<file path="config.mk">
export PLATFORM = ihp-sg13g2
export DESIGN_NAME = rr_arbiter8
export DESIGN_NICKNAME = d
export VERILOG_FILES = /design/src/rtl/rr_arbiter8.sv
export SDC_FILE = /design/constraint.sdc
export NUM_CORES = 1
export LEC_CHECK = 0
export BUFFER_PORTS_ARGS = -buffer_cell sg13g2_buf_2
export CORE_AREA = 25 25 120 123
export CTS_BUF_LIST = sg13g2_buf_4
export CTS_CLUSTER_DIAMETER = 40
export DETAILED_ROUTE_END_ITERATION = 12
export DIE_AREA = 0 0 145 148
export HOLD_SLACK_MARGIN = 0.02
export SLEW_MARGIN = 20
export SYNTH_ARGS = -nofsm -noshare
export SYNTH_HDL_FRONTEND = slang
export SYNTH_SLANG_ARGS = --single-unit
</file>
<file path="constraint.sdc">
create_clock -name clk -period 1.64 [get_ports clk]
set_clock_uncertainty 0.05 [all_clocks]
set_input_delay 0.246 -clock clk [delete_from_list [all_inputs] [get_ports clk]]
set_output_delay 0.246 -clock clk [all_outputs]
set_load 0.03 [all_outputs]
</file>
<file path="src/rtl/rr_arbiter8.sv">
// rr_arbiter8 - eight-way round-robin arbiter for a shared one-hot resource.
//
// A winner is picked from the request vector by scanning upward from a
// rotating pointer. The grant is held until the winner drops its request or
// until it has held the resource for MAX_HOLD cycles. Every release is
// followed by at least one idle cycle (break-before-make).
//
// Ports:
//   clk        rising-edge clock
//   rst        asynchronous active-high reset
//   en         arbitration enable; gates new grants only
//   req[7:0]   level-sensitive request vector, bit i = requester i
//   gnt[7:0]   one-hot grant, decode of gnt_id, zero when idle
//   gnt_id     binary index of the current (or last) grantee
//   gnt_valid  high while a grant is active
//   timeout    one-cycle pulse after a grant is preempted by MAX_HOLD
module rr_arbiter8 #(
  parameter int MAX_HOLD = 16,
  parameter int CNT_W    = $clog2(MAX_HOLD) + 1
) (
  input  logic       clk,
  input  logic       rst,
  input  logic       en,
  input  logic [7:0] req,
  output logic [7:0] gnt,
  output logic [2:0] gnt_id,
  output logic       gnt_valid,
  output logic       timeout
);

  localparam logic [0:0] IDLE  = 1'b0;
  localparam logic [0:0] GRANT = 1'b1;

  logic [0:0]       state;
  logic [2:0]       ptr;
  logic [CNT_W-1:0] hold_cnt;
  logic [2:0]       pick;
  logic             pick_found;
  logic [2:0]       scan_idx;

  // Scan ptr, ptr+1, ... ptr+7 (mod 8). Walking the offsets from far to near
  // lets the nearest set request overwrite any farther one, so the result is
  // the first hit in round-robin order.
  always_comb begin
    pick       = 3'd0;
    pick_found = 1'b0;
    scan_idx   = 3'd0;
    for (int k = 7; k >= 0; k--) begin
      scan_idx = ptr + 3'(k);
      if (req[scan_idx]) begin
        pick       = scan_idx;
        pick_found = 1'b1;
      end
    end
  end

  // Arbitration state machine. All outputs are registered here; release
  // advances the pointer past the previous winner so it gets lowest priority.
  always_ff @(posedge clk or posedge rst) begin
    if (rst) begin
      state     <= IDLE;
      ptr       <= 3'd0;
      hold_cnt  <= '0;
      gnt       <= 8'd0;
      gnt_id    <= 3'd0;
      gnt_valid <= 1'b0;
      timeout   <= 1'b0;
    end else begin
      timeout <= 1'b0;
      case (state)
        IDLE: begin
          if (en && pick_found) begin
            gnt_id    <= pick;
            gnt       <= 8'b1 << pick;
            gnt_valid <= 1'b1;
            hold_cnt  <= CNT_W'(1);
            state     <= GRANT;
          end
        end
        GRANT: begin
          if (!req[gnt_id] || (hold_cnt == CNT_W'(MAX_HOLD))) begin
            // Preemption is only flagged when the holder still wants the bus.
            timeout   <= req[gnt_id];
            gnt       <= 8'd0;
            gnt_valid <= 1'b0;
            hold_cnt  <= '0;
            ptr       <= gnt_id + 3'd1;
            state     <= IDLE;
          end else begin
            hold_cnt <= hold_cnt + CNT_W'(1);
          end
        end
        default: begin
          state <= IDLE;
        end
      endcase
    end
  end

endmodule

</file>
* After elaboration in Yosys (flattened, before gate mapping)
Cells that the tools add are included.
** Operators by class
- Eq/ne operators :: 3
- Shift-type cells :: 1
- Reduce and logical (&&, ||, !) cells :: 6
- Bitwise logic cells :: 1
- Magnitude comparators :: 9
- $add $sub $neg :: 9
- Muxes and demuxes :: 48
** Operators with widths (count)
- < comparator 3 x 4 -> 1 bit, second input constant :: 9
- binary-select mux 1 bit (select 3 bit) :: 9
- 2-to-1 mux 3 bit :: 8
- 2-to-1 mux 1 bit :: 23
- 2-to-1 mux 8 bit :: 2
- case mux 8 bit (2 select lines) :: 1
- adder 3 bit, second input constant :: 4
- 2-to-1 mux 5 bit :: 2
- case mux 5 bit (2 select lines) :: 1
- left shift 1 x 3 -> 8 bit, first input constant :: 1
- adder 3 x 1 -> 3 bit, second input constant :: 2
- adder 3 x 2 -> 3 bit, second input constant :: 2
- AND reduction 2 bit :: 3
- adder 5 x 1 -> 5 bit, second input constant :: 1
- == test 5 bit, second input constant :: 1
- case mux 1 bit (2 select lines) :: 2
- != test 2 x 1 -> 1 bit, second input constant :: 1
- != test 2 bit, second input constant :: 1
- logical AND 1 bit :: 1
- zero test 1 bit :: 1
- logical OR 1 bit :: 1
- inverter 1 bit :: 1
** Word-level totals
- Word-level logic and storage cells :: 84
- Flip-flop bits (word level) :: 22
- Bits of input ports :: 11

* Depth between registers and ports, before layout
Gate-level depths: netlist (run 1).
- Depth in word-level cells :: 14
- Depth in mapped cells :: 11

* Least setup slack after synthesis (run 1)
Ideal clock, no wire load.
- Path type :: flip-flop to flip-flop
- From :: register ptr[1]
- To :: register gnt[2]
- Period minus slack after synthesis :: 1.705 ns
- Data arrival time :: 1.524 ns
- Path slack :: -0.065 ns
- Cell stages (with the launch flop) :: 10
- Cell sequence :: dfrbpq_1 > buf_16 > mux4_1 > mux2_1 > or2_1 > o21ai_1 > a221oi_1 > a221oi_1 > nand4_1 > o21ai_1
** Between the ends
- Longest elaborated chain between the ends :: 14
** RTL lines
- start: declaration :: line 35 : logic [2:0] ptr;
- start signal: assignment :: line 87 : ptr <= gnt_id + 3'd1;
- adder 3 bit :: line 49 : scan_idx = ptr + 3'(k);
- binary-select mux 1 bit (select 3 bit) :: line 50 : if (req[scan_idx]) begin
- 2-to-1 mux 1 bit (implied by the code) :: line 50
- 2-to-1 mux 3 bit / 2-to-1 mux 1 bit (equally long branches) (8 in series) :: line 50
- left shift 1 x 3 -> 8 bit / logical AND 1 bit (equally long branches) :: line 74, 72
- 2-to-1 mux 8 bit / != test 2 bit (equally long branches)
- case mux 8 bit (2 select lines) / AND reduction 2 bit (equally long branches)
- end signal: assignment :: line 74 : gnt <= 8'b1 << pick;
- end: declaration :: line 25 : output logic [7:0] gnt,
Parallel ways exist; a longest one is shown, timed or not. The select of a mux whose other input is x is not followed.
A chain may end at the register's enable or synchronous reset.

* Worst setup path after layout (run 1)
- From :: register ptr[1]
- To :: register gnt_id[2]
** Between the ends
- Longest elaborated chain between the ends :: 13
** RTL lines
- adder 3 bit :: line 49
- binary-select mux 1 bit (select 3 bit) :: line 50
- 2-to-1 mux 1 bit (implied by the code) :: line 50
- 2-to-1 mux 1 bit (8 in series) :: line 50
- logical AND 1 bit :: line 72 : if (en && pick_found) begin
- AND reduction 2 bit (no line)
- end signal: assignment :: line 73 : gnt_id <= pick;
- end: declaration :: line 26 : output logic [2:0] gnt_id,
Parallel ways exist; a longest one is shown, timed or not. The select of a mux whose other input is x is not followed.

==> out/summary.txt, run 1 <==
Synthesis-to-finish area growth = 30.4%
Failing checks = setup timing
Worst Path Required = 1670 ps
Largest stage delay, worst path = 270 ps
Routed Antenna Nets = 0
Total CTS buffers = 5
Fmax = 541 MHz
Largest net degree at the start of global routing = 9
Drt first pass iters = 4
Mux share of post-synthesis cell area = 20.4%
Top delay family on crit path = buffers and inverters
Post-synthesis sequential area ratio = 27.6%
Worst Hold Class = register to register
Hold buffers post-CTS = 0
Ys flop type = dfrbpq_1
Share of cells above drive strength 1 = 22.6%
Vias per inst = 6.06
Max-fanout violation count = 0
WL Metal3 = 3.72 mm
Final HPWL DP = 6.92 mm
Max transition margin = 89.2%
Critical path arrival = 1880 ps
Vias in the first global route = 2263
Global Route Usage Sum = 5.38%
Site row count = 25
Final core occ = 57.0%
Commonest cells after routing, fill and taps aside = buf_1, o21ai_1, buf_2, nand2_1, nor2_1
H-tree levels = 2
Post-Route WL = 8.77 mm
CP Max Fanout = 5
Post-layout minimum cycle time = 1850 ps
Core Box Area = 8940 sq um
WL/cell = 22.8 um
Tap Cells = 0
MaxCap Viol Count = 0
Overflow after GRT = 0
RePlAce Congestion = 0.502
Hold Slack = 235 ps
Final hold violations = 0
DIE WIDTH = 145 um
Drt drc = 0
Placement Setup Slack = -282 ps
RSZ-0062 raised after global routing = yes
Wl on Metal2 = 4.60 mm
Pleak = 268 nW
Top Ports = 24
Initial Utilization = 43.7%
Yosys cell types = 33
# port buffers = 23
Crit Path Class = register to register
Pins Over Slew Limit = 0
Die area = 21500 sq um
Setup ws final = -207 ps
Nets@finish = 396
CP Cell Sequence = buf_2 > mux4_1 > buf_1 > nor4_2 > nor4_2 > buf_2 > nor4_2 > nand2b_2 > a221oi_1 > buf_2 > buf_1 > buf_1 > a21o_1
WP buf/inv = 6
Syn_nets = 274
CP Capture Type = register
Post-synthesis cell count = 263
Ant diodes = 0
Setup Viol. Count Final = 16
Synth Register Bits = 22
Worst-margin pin slew = 271 ps
First-pass GRT wire length = 13.8 mm
Antenna violations before repair = 0
Max IR drop VDD = 0.0119 V
Sink Count = 22
Initial drt markers = 158
Detail Route Metal4 WL = 450 um
CTS tree = done
Crit start category = register
CTS root buffer = buf_4
Clock Tree Buf Depth = 2
Final worst-path cycle share = 113%
Compound-cell area share of the yosys netlist = 19.9%
Synthesized area = 3910 sq um
Worst-skew pair later-pin latency = 190 ps
Synth warn = 1
Slowest library cell on the worst path = mux4_1
Mapped Avg Cell Area = 14.9 sq um
Post-synthesis simple-gate area fraction = 21.0%
Total power = 0.00424 W
Status = finished, violations left
Pwr per Cell Area = 832 nW/um^2
XOR/XNOR Fraction of Synth Area = 1.49%
Total number of vias = 2332
Clock transition at the registers of the reported paths = 50 ps
Die Span Y = 148 um
Commonest non-fill, non-tap cell in the layout = buf_1
Largest family of logic cells by synthesized area = simple AND/OR/NAND/NOR gates
Setup TNS = -1670 ps
-- cell usage after synthesis, drive strengths merged, types with 8 or more instances --
cell type	n	area (sq um)
nand2	25	181
nor2b	8	72.6
mux4	15	572
o21ai	42	381
buf	22	298
a21o	10	127
a21oi	18	163
mux2	12	225
dfrbpq	22	1080
inv	14	78.0
nand2b	10	90.7
nor2	25	181
-- sequential cells by signal, indices dropped and copies added (netlist names) --
| signal | count |
|---|---|
| gnt_id | 3 |
| ptr | 3 |
| state | 1 |
| gnt_valid | 1 |
| timeout | 1 |
| gnt | 8 |
| hold_cnt | 5 |
-- cell families (layout without fill, tap and decap cells) --
logic type | count (synthesis) | in the layout
compound gates | 78 | 78
xor+xnor | 4 | 4
buf+inv | 36 | 158
flops | 22 | 22
mux | 27 | 27
simple gates | 96 | 96
-- worst paths after layout --
path	startpoint	end	slack, ps	cells after the start
max in group asynchronous	rst	gnt[0]	990	3
min	gnt[2]	gnt[2]	240	2
max reg2reg	ptr[1]	gnt_id[2]	-210	13
max	ptr[1]	gnt_id[2]	-210	13
min in group asynchronous	rst	ptr[1]	330	2
min reg2reg	gnt[2]	gnt[2]	240	2
-- where the power goes --
part           switching, W  internal [W]
registers          0.000129      0.000988
logic               0.00137       0.00152
clock network      0.000117      0.000116
total               0.00162       0.00262
-- metrics by stage --
step	cell area, sq um	std cells
3_3_place_gp	4640	358
3_5_place_dp	4640	358
6_report	5090	385
5_1_grt	5090	385
4_1_cts	4840	372
2_1_floorplan	3960	263
-- metal layers --
metal	vias to the layer above	global-route usage [%]	share of wire [%]
Metal4	0	0.0860	5.1
Metal1	1218	-	-
Metal3	66	8.05	42
Metal5	-	0	0
Metal2	1048	14.2	52
-- worst reg2reg max path: cells and delay by family, from the launching register on --
kind / cells / stage delay [ps]
simple gates: 4 / 510
mux: 1 / 270
flops: 1 / 240
buf+inv: 6 / 540
compound gates: 2 / 130
-- area by class of cell --
| type | count | area, sq um |
|---|---|---|
| clock buffers | 5 | 72.6 |
| clock inverters | 2 | 10.9 |
| fillers | 518 | 3840 |
| inverters | 14 | 83.5 |
| multi-input cells | 205 | 2560 |
| flip-flops and latches | 22 | 1080 |
| repair buffers | 137 | 1290 |
-- timing repair --
| action | 4_1_cts | 5_1_grt |
|---|---|---|
| gates resized for setup | 13 | 27 |
| pin swaps | 13 | 19 |
| setup endpoints to repair | 17 | 18 |
| setup buffers | 7 | 16 |
Power figures use the tool's default switching activity.
==> run 2, diff against run 1 <==
SETUP_SLACK_MARGIN = 0.5   (was not set)
==> out/summary.txt, run 2 (synthesis gave the netlist of run 1 again) <==
Ant diodes = 0
HP Start = gnt[5]
Tap Cells = 0
Share of cells above drive strength 1 = 22.0%
Clock power share = 5.8%
MaxCap Viol Count = 0
RSZ-0062 raised after global routing = yes
Final Non-Filler Cells = 409
Final worst-path cycle share = 110%
Failing checks = setup timing
Antenna violations before repair = 0
Routed Antenna Nets = 0
Hold Slack = 239 ps
Worst-skew pair later-pin latency = 190 ps
CP Capture Type = register
Crit Path Class = register to register
Site row count = 25
P_sw = 0.00167 W
Switching Fraction = 38.8%
# port buffers = 23
Worst-margin pin slew = 249 ps
Total power = 0.00429 W
Initial Utilization = 43.7%
Setup ws final = -163 ps
Clock Tree Buf Depth = 2
Critical path arrival = 1810 ps
WL/cell = 23.1 um
Top Ports = 24
Core Box Area = 8940 sq um
Max-fanout violation count = 0
Placed cells = 374
H-tree levels = 2
R2R cell count = 9
Final hold violations = 0
Worst Path Required = 1640 ps
Commonest cells after routing, fill and taps aside = buf_1, buf_2, o21ai_1, nand2_1, nor2_1
CTS root buffer = buf_4
Die area = 21500 sq um
Setup Viol. Count Final = 18
Sink Count = 22
Clock transition at the registers of the reported paths = 50 ps
Reg-to-reg endpoint = gnt[2]
Max transition margin = 90.1%
Largest net degree at the start of global routing = 9
Most flops, register = gnt
Drt drc = 0
Setup TNS = -1750 ps
DIE WIDTH = 145 um
Vias in the first global route = 2387
CP Max Fanout = 6
Total CTS buffers = 5
Synthesis-to-finish area growth = 34.4%
Post-Route WL = 9.44 mm
Max reg flops = 8
CTS tree = done
Commonest non-fill, non-tap cell in the layout = buf_1
Combinational fraction of design power = 68.4%
Max IR drop VDD = 0.00613 V
First-pass GRT wire length = 14.9 mm
Hold depth = 2
Worst Hold Class = register to register
Vias per inst = 6.05
Nets@finish = 419
R2r setup slk = -160 ps
Crit start category = register
RePlAce Congestion = 0.491
Cell internal pwr = 0.00262 W
Sequential power share = 25.8%
Overflow after GRT = 0
Pwr per Cell Area = 817 nW/um^2
Pleak = 262 nW
Biggest regs = gnt x8, hold_cnt x5
Die Span Y = 148 um
Total number of vias = 2475
Fmax = 555 MHz
Worst Hold End = gnt[5]
Status = finished, violations left
Reg2reg start = ptr[1]
Global Route Usage Sum = 5.97%
Final core occ = 58.8%
Initial drt markers = 113
Drt first pass iters = 4
Pins Over Slew Limit = 0
Final HPWL DP = 7.12 mm
Post-layout minimum cycle time = 1800 ps
run 2: cell count changes in the layout (fill, tap and decap cells not counted), sizes merged:
cell / before / now
inv: 16 / 17
buf: 142 / 165
run 2: area by class of cell:
type                    instances  area (sq um)
fillers                       500          3690
inverters                      14          79.8
multi-input cells             205          2550
clock buffers                   5          72.6
flip-flops and latches         22          1090
clock inverters                 3          16.3
repair buffers                160          1450
run 2: worst max path at each step:
| stage | endpoint | depth (start not counted) | startpoint | slack (ps) |
|---|---|---|---|---|
| detailed placement | gnt[4] | 10 | req[5] | -200 |
| finish | gnt[2] | 9 | ptr[1] | -160 |
| CTS | gnt[2] | 8 | ptr[1] | -150 |
| floorplan | gnt[2] | 9 | ptr[1] | -0.7 |
| global route | gnt[1] | 10 | ptr[1] | -250 |
| global placement | gnt[5] | 10 | req[4] | -180 |
run 2: power groups by stage:
stage / sequential [W] / clock [W] / combinational [W]
finish: 0.00111 / 0.000250 / 0.00293
global placement: 0.00113 / 0 / 0.00250
CTS: 0.00112 / 0.000257 / 0.00277
detailed placement: 0.00114 / 0 / 0.00254
floorplan: 0.00117 / 0 / 0.00178
global route: 0.00112 / 0.000278 / 0.00318
run 2: per-layer routing:
layer	vias to the layer above	wire (um)	track usage (%)
Metal1	1259	-	-
Metal2	1128	4760	15.5
Metal3	86	4070	8.97
Metal4	2	618	0.280
Metal5	-	1	0
run 2: repair_timing:
item	CTS	global route
setup buffers	20	7
gates resized for setup	16	13
pin swaps	11	15
hold buffers	0	0
endpoints found under the setup margin	22	23
gates cloned	0	0
run 2: per-stage QoR:
stage	area, sq um	setup slack [ps]
final	5250	-163
after global routing	5250	-247
after CTS	5110	-152
after detailed placement	4770	-199
after global placement	4770	-180
after floorplan	4010	-0.680
run 2: worst max-delay path, cell delays in order, from the launching register on:
cell and delay [ps]:
dfrbpq_2 220, buf_2 110, mux4_1 260, mux2_1 150, or2_1 120, o21ai_1 120
a221oi_1 110, a221oi_1 210, nand4_1 180, o21ai_1 130
==> run 3, diff against run 2 <==
TNS_END_PERCENT = 20   (was not set)
==> out/summary.txt, run 3 (synthesis gave the netlist of run 1 again) <==
Final worst-path cycle share = 114%
First-pass GRT wire length = 13.8 mm
Vias in the first global route = 2249
CTS tree = done
CP Max Fanout = 6
Max reg flops = 8
Core Box Area = 8940 sq um
Crit start category = register
Overflow after GRT = 0
Biggest regs = gnt x8, hold_cnt x5
Worst-skew pair later-pin latency = 190 ps
Failing checks = setup timing
Antenna violations before repair = 0
DIE WIDTH = 145 um
Fillers = 551
Setup TNS = -2590 ps
Commonest cells after routing, fill and taps aside = buf_1, o21ai_1, buf_2, nor2_1, nand2_1
CP Capture Type = register
Crit path from = ptr[1]
Reg2reg start = ptr[1]
HP Start = gnt[2]
Most flops, register = gnt
MaxCap Viol Count = 0
RSZ-0062 raised after global routing = yes
Largest net degree at the start of global routing = 9
Nets@finish = 387
Max IR drop VDD = 0.00877 V
Total power = 0.00405 W
CP Cell Sequence = buf_2 > buf_8 > mux4_1 > mux2_2 > or2_1 > o21ai_1 > a221oi_1 > a221oi_1 > nand4_1 > o21ai_1
Largest stage delay, worst path = 240 ps
H-tree levels = 2
Worst Path Required = 1640 ps
Initial Utilization = 43.7%
Setup ws final = -225 ps
Pleak = 275 nW
Drt drc = 0
RePlAce Congestion = 0.519
Placed cells = 357
Drt first pass iters = 4
Critical path arrival = 1870 ps
Hold Slack = 233 ps
WL/cell = 22.8 um
# port buffers = 23
Worst-margin pin slew = 235 ps
CTS root buffer = buf_4
Die Span Y = 148 um
Total number of vias = 2286
Setup Viol. Count Final = 17
Synthesis-to-finish area growth = 24.4%
Post-layout minimum cycle time = 1870 ps
Total CTS buffers = 5
Site row count = 25
Final Non-Filler Cells = 377
Hold buffers post-CTS = 0
Ant diodes = 0
Fmax = 536 MHz
Area of the multi-input gates = 2470 sq um
Clock transition at the registers of the reported paths = 50 ps
Routed Antenna Nets = 0
Post-Route WL = 8.58 mm
Die area = 21500 sq um
Clock Tree Buf Depth = 2
Top Ports = 24
Slowest library cell on the worst path = dfrbpq_2
Commonest non-fill, non-tap cell in the layout = buf_1
Crit Path Class = register to register
Global Route Usage Sum = 5.43%
Tap Cells = 0
Final hold violations = 0
Final HPWL DP = 7.02 mm
Worst Hold Class = register to register
Max transition margin = 90.6%
Design Area, Final = 4860 sq um
Sink Count = 22
Max-fanout violation count = 0
Status = finished, violations left
Placed Area = 4630 sq um
Pwr per Cell Area = 833 nW/um^2
Share of cells above drive strength 1 = 17.5%
Vias per inst = 6.06
Pins Over Slew Limit = 0
Initial drt markers = 163
Register area = 1080 sq um
[run 3: worst max-delay path: cells and delay by family, from the launching register on]
kind,cells,cell delay (ps)
AND/OR/NAND/NOR,2,300
flip-flops,1,240
AO/OA/AOI/OAI,4,560
multiplexers,2,390
buffers and inverters,2,180
[run 3: cell type report]
cell class,instances,share of cell area (%)
multi-input combinational,205,50.8
clock inverter,3,0.336
inverter,14,1.61
timing repair buffer,128,23.5
clock buffer,5,1.49
sequential,22,22.3
[run 3: through the flow]
step	utilization [%]	setup slack, ps
global route	54.4	-342
finish	54.4	-225
floorplan	-	-3.83
detailed placement	51.8	-250
CTS	53.4	-180
global placement	51.8	-248
[run 3: path summary, 6_finish.rpt]
path	slack [ps]	to	cells after the start
min in group asynchronous	350	gnt[5]	2
max reg2reg	-230	gnt[3]	10
min	230	gnt[2]	2
max in group asynchronous	930	ptr[2]	3
min reg2reg	230	gnt[2]	2
max	-230	gnt[3]	10
[run 3: where the power goes]
part / internal, W / total (W) / switching [W]
registers: 0.000988 / 0.00112 / 0.000128
clock network: 0.000118 / 0.000239 / 0.000121
logic: 0.00139 / 0.00269 / 0.00130
[run 3: layer usage]
metal / share of wire, % / routed length [um] / track usage (%)
Metal5: 0 / 0 / 0
Metal2: 55 / 4710 / 14.1
Metal4: 2.3 / 200 / 0.129
Metal3: 43 / 3670 / 8.29
[run 3: repair_timing]
action / CTS / global route
setup buffers: 2 / 10
endpoints found under the setup margin: 22 / 22
gates resized for setup: 5 / 5
pin swaps: 2 / 9
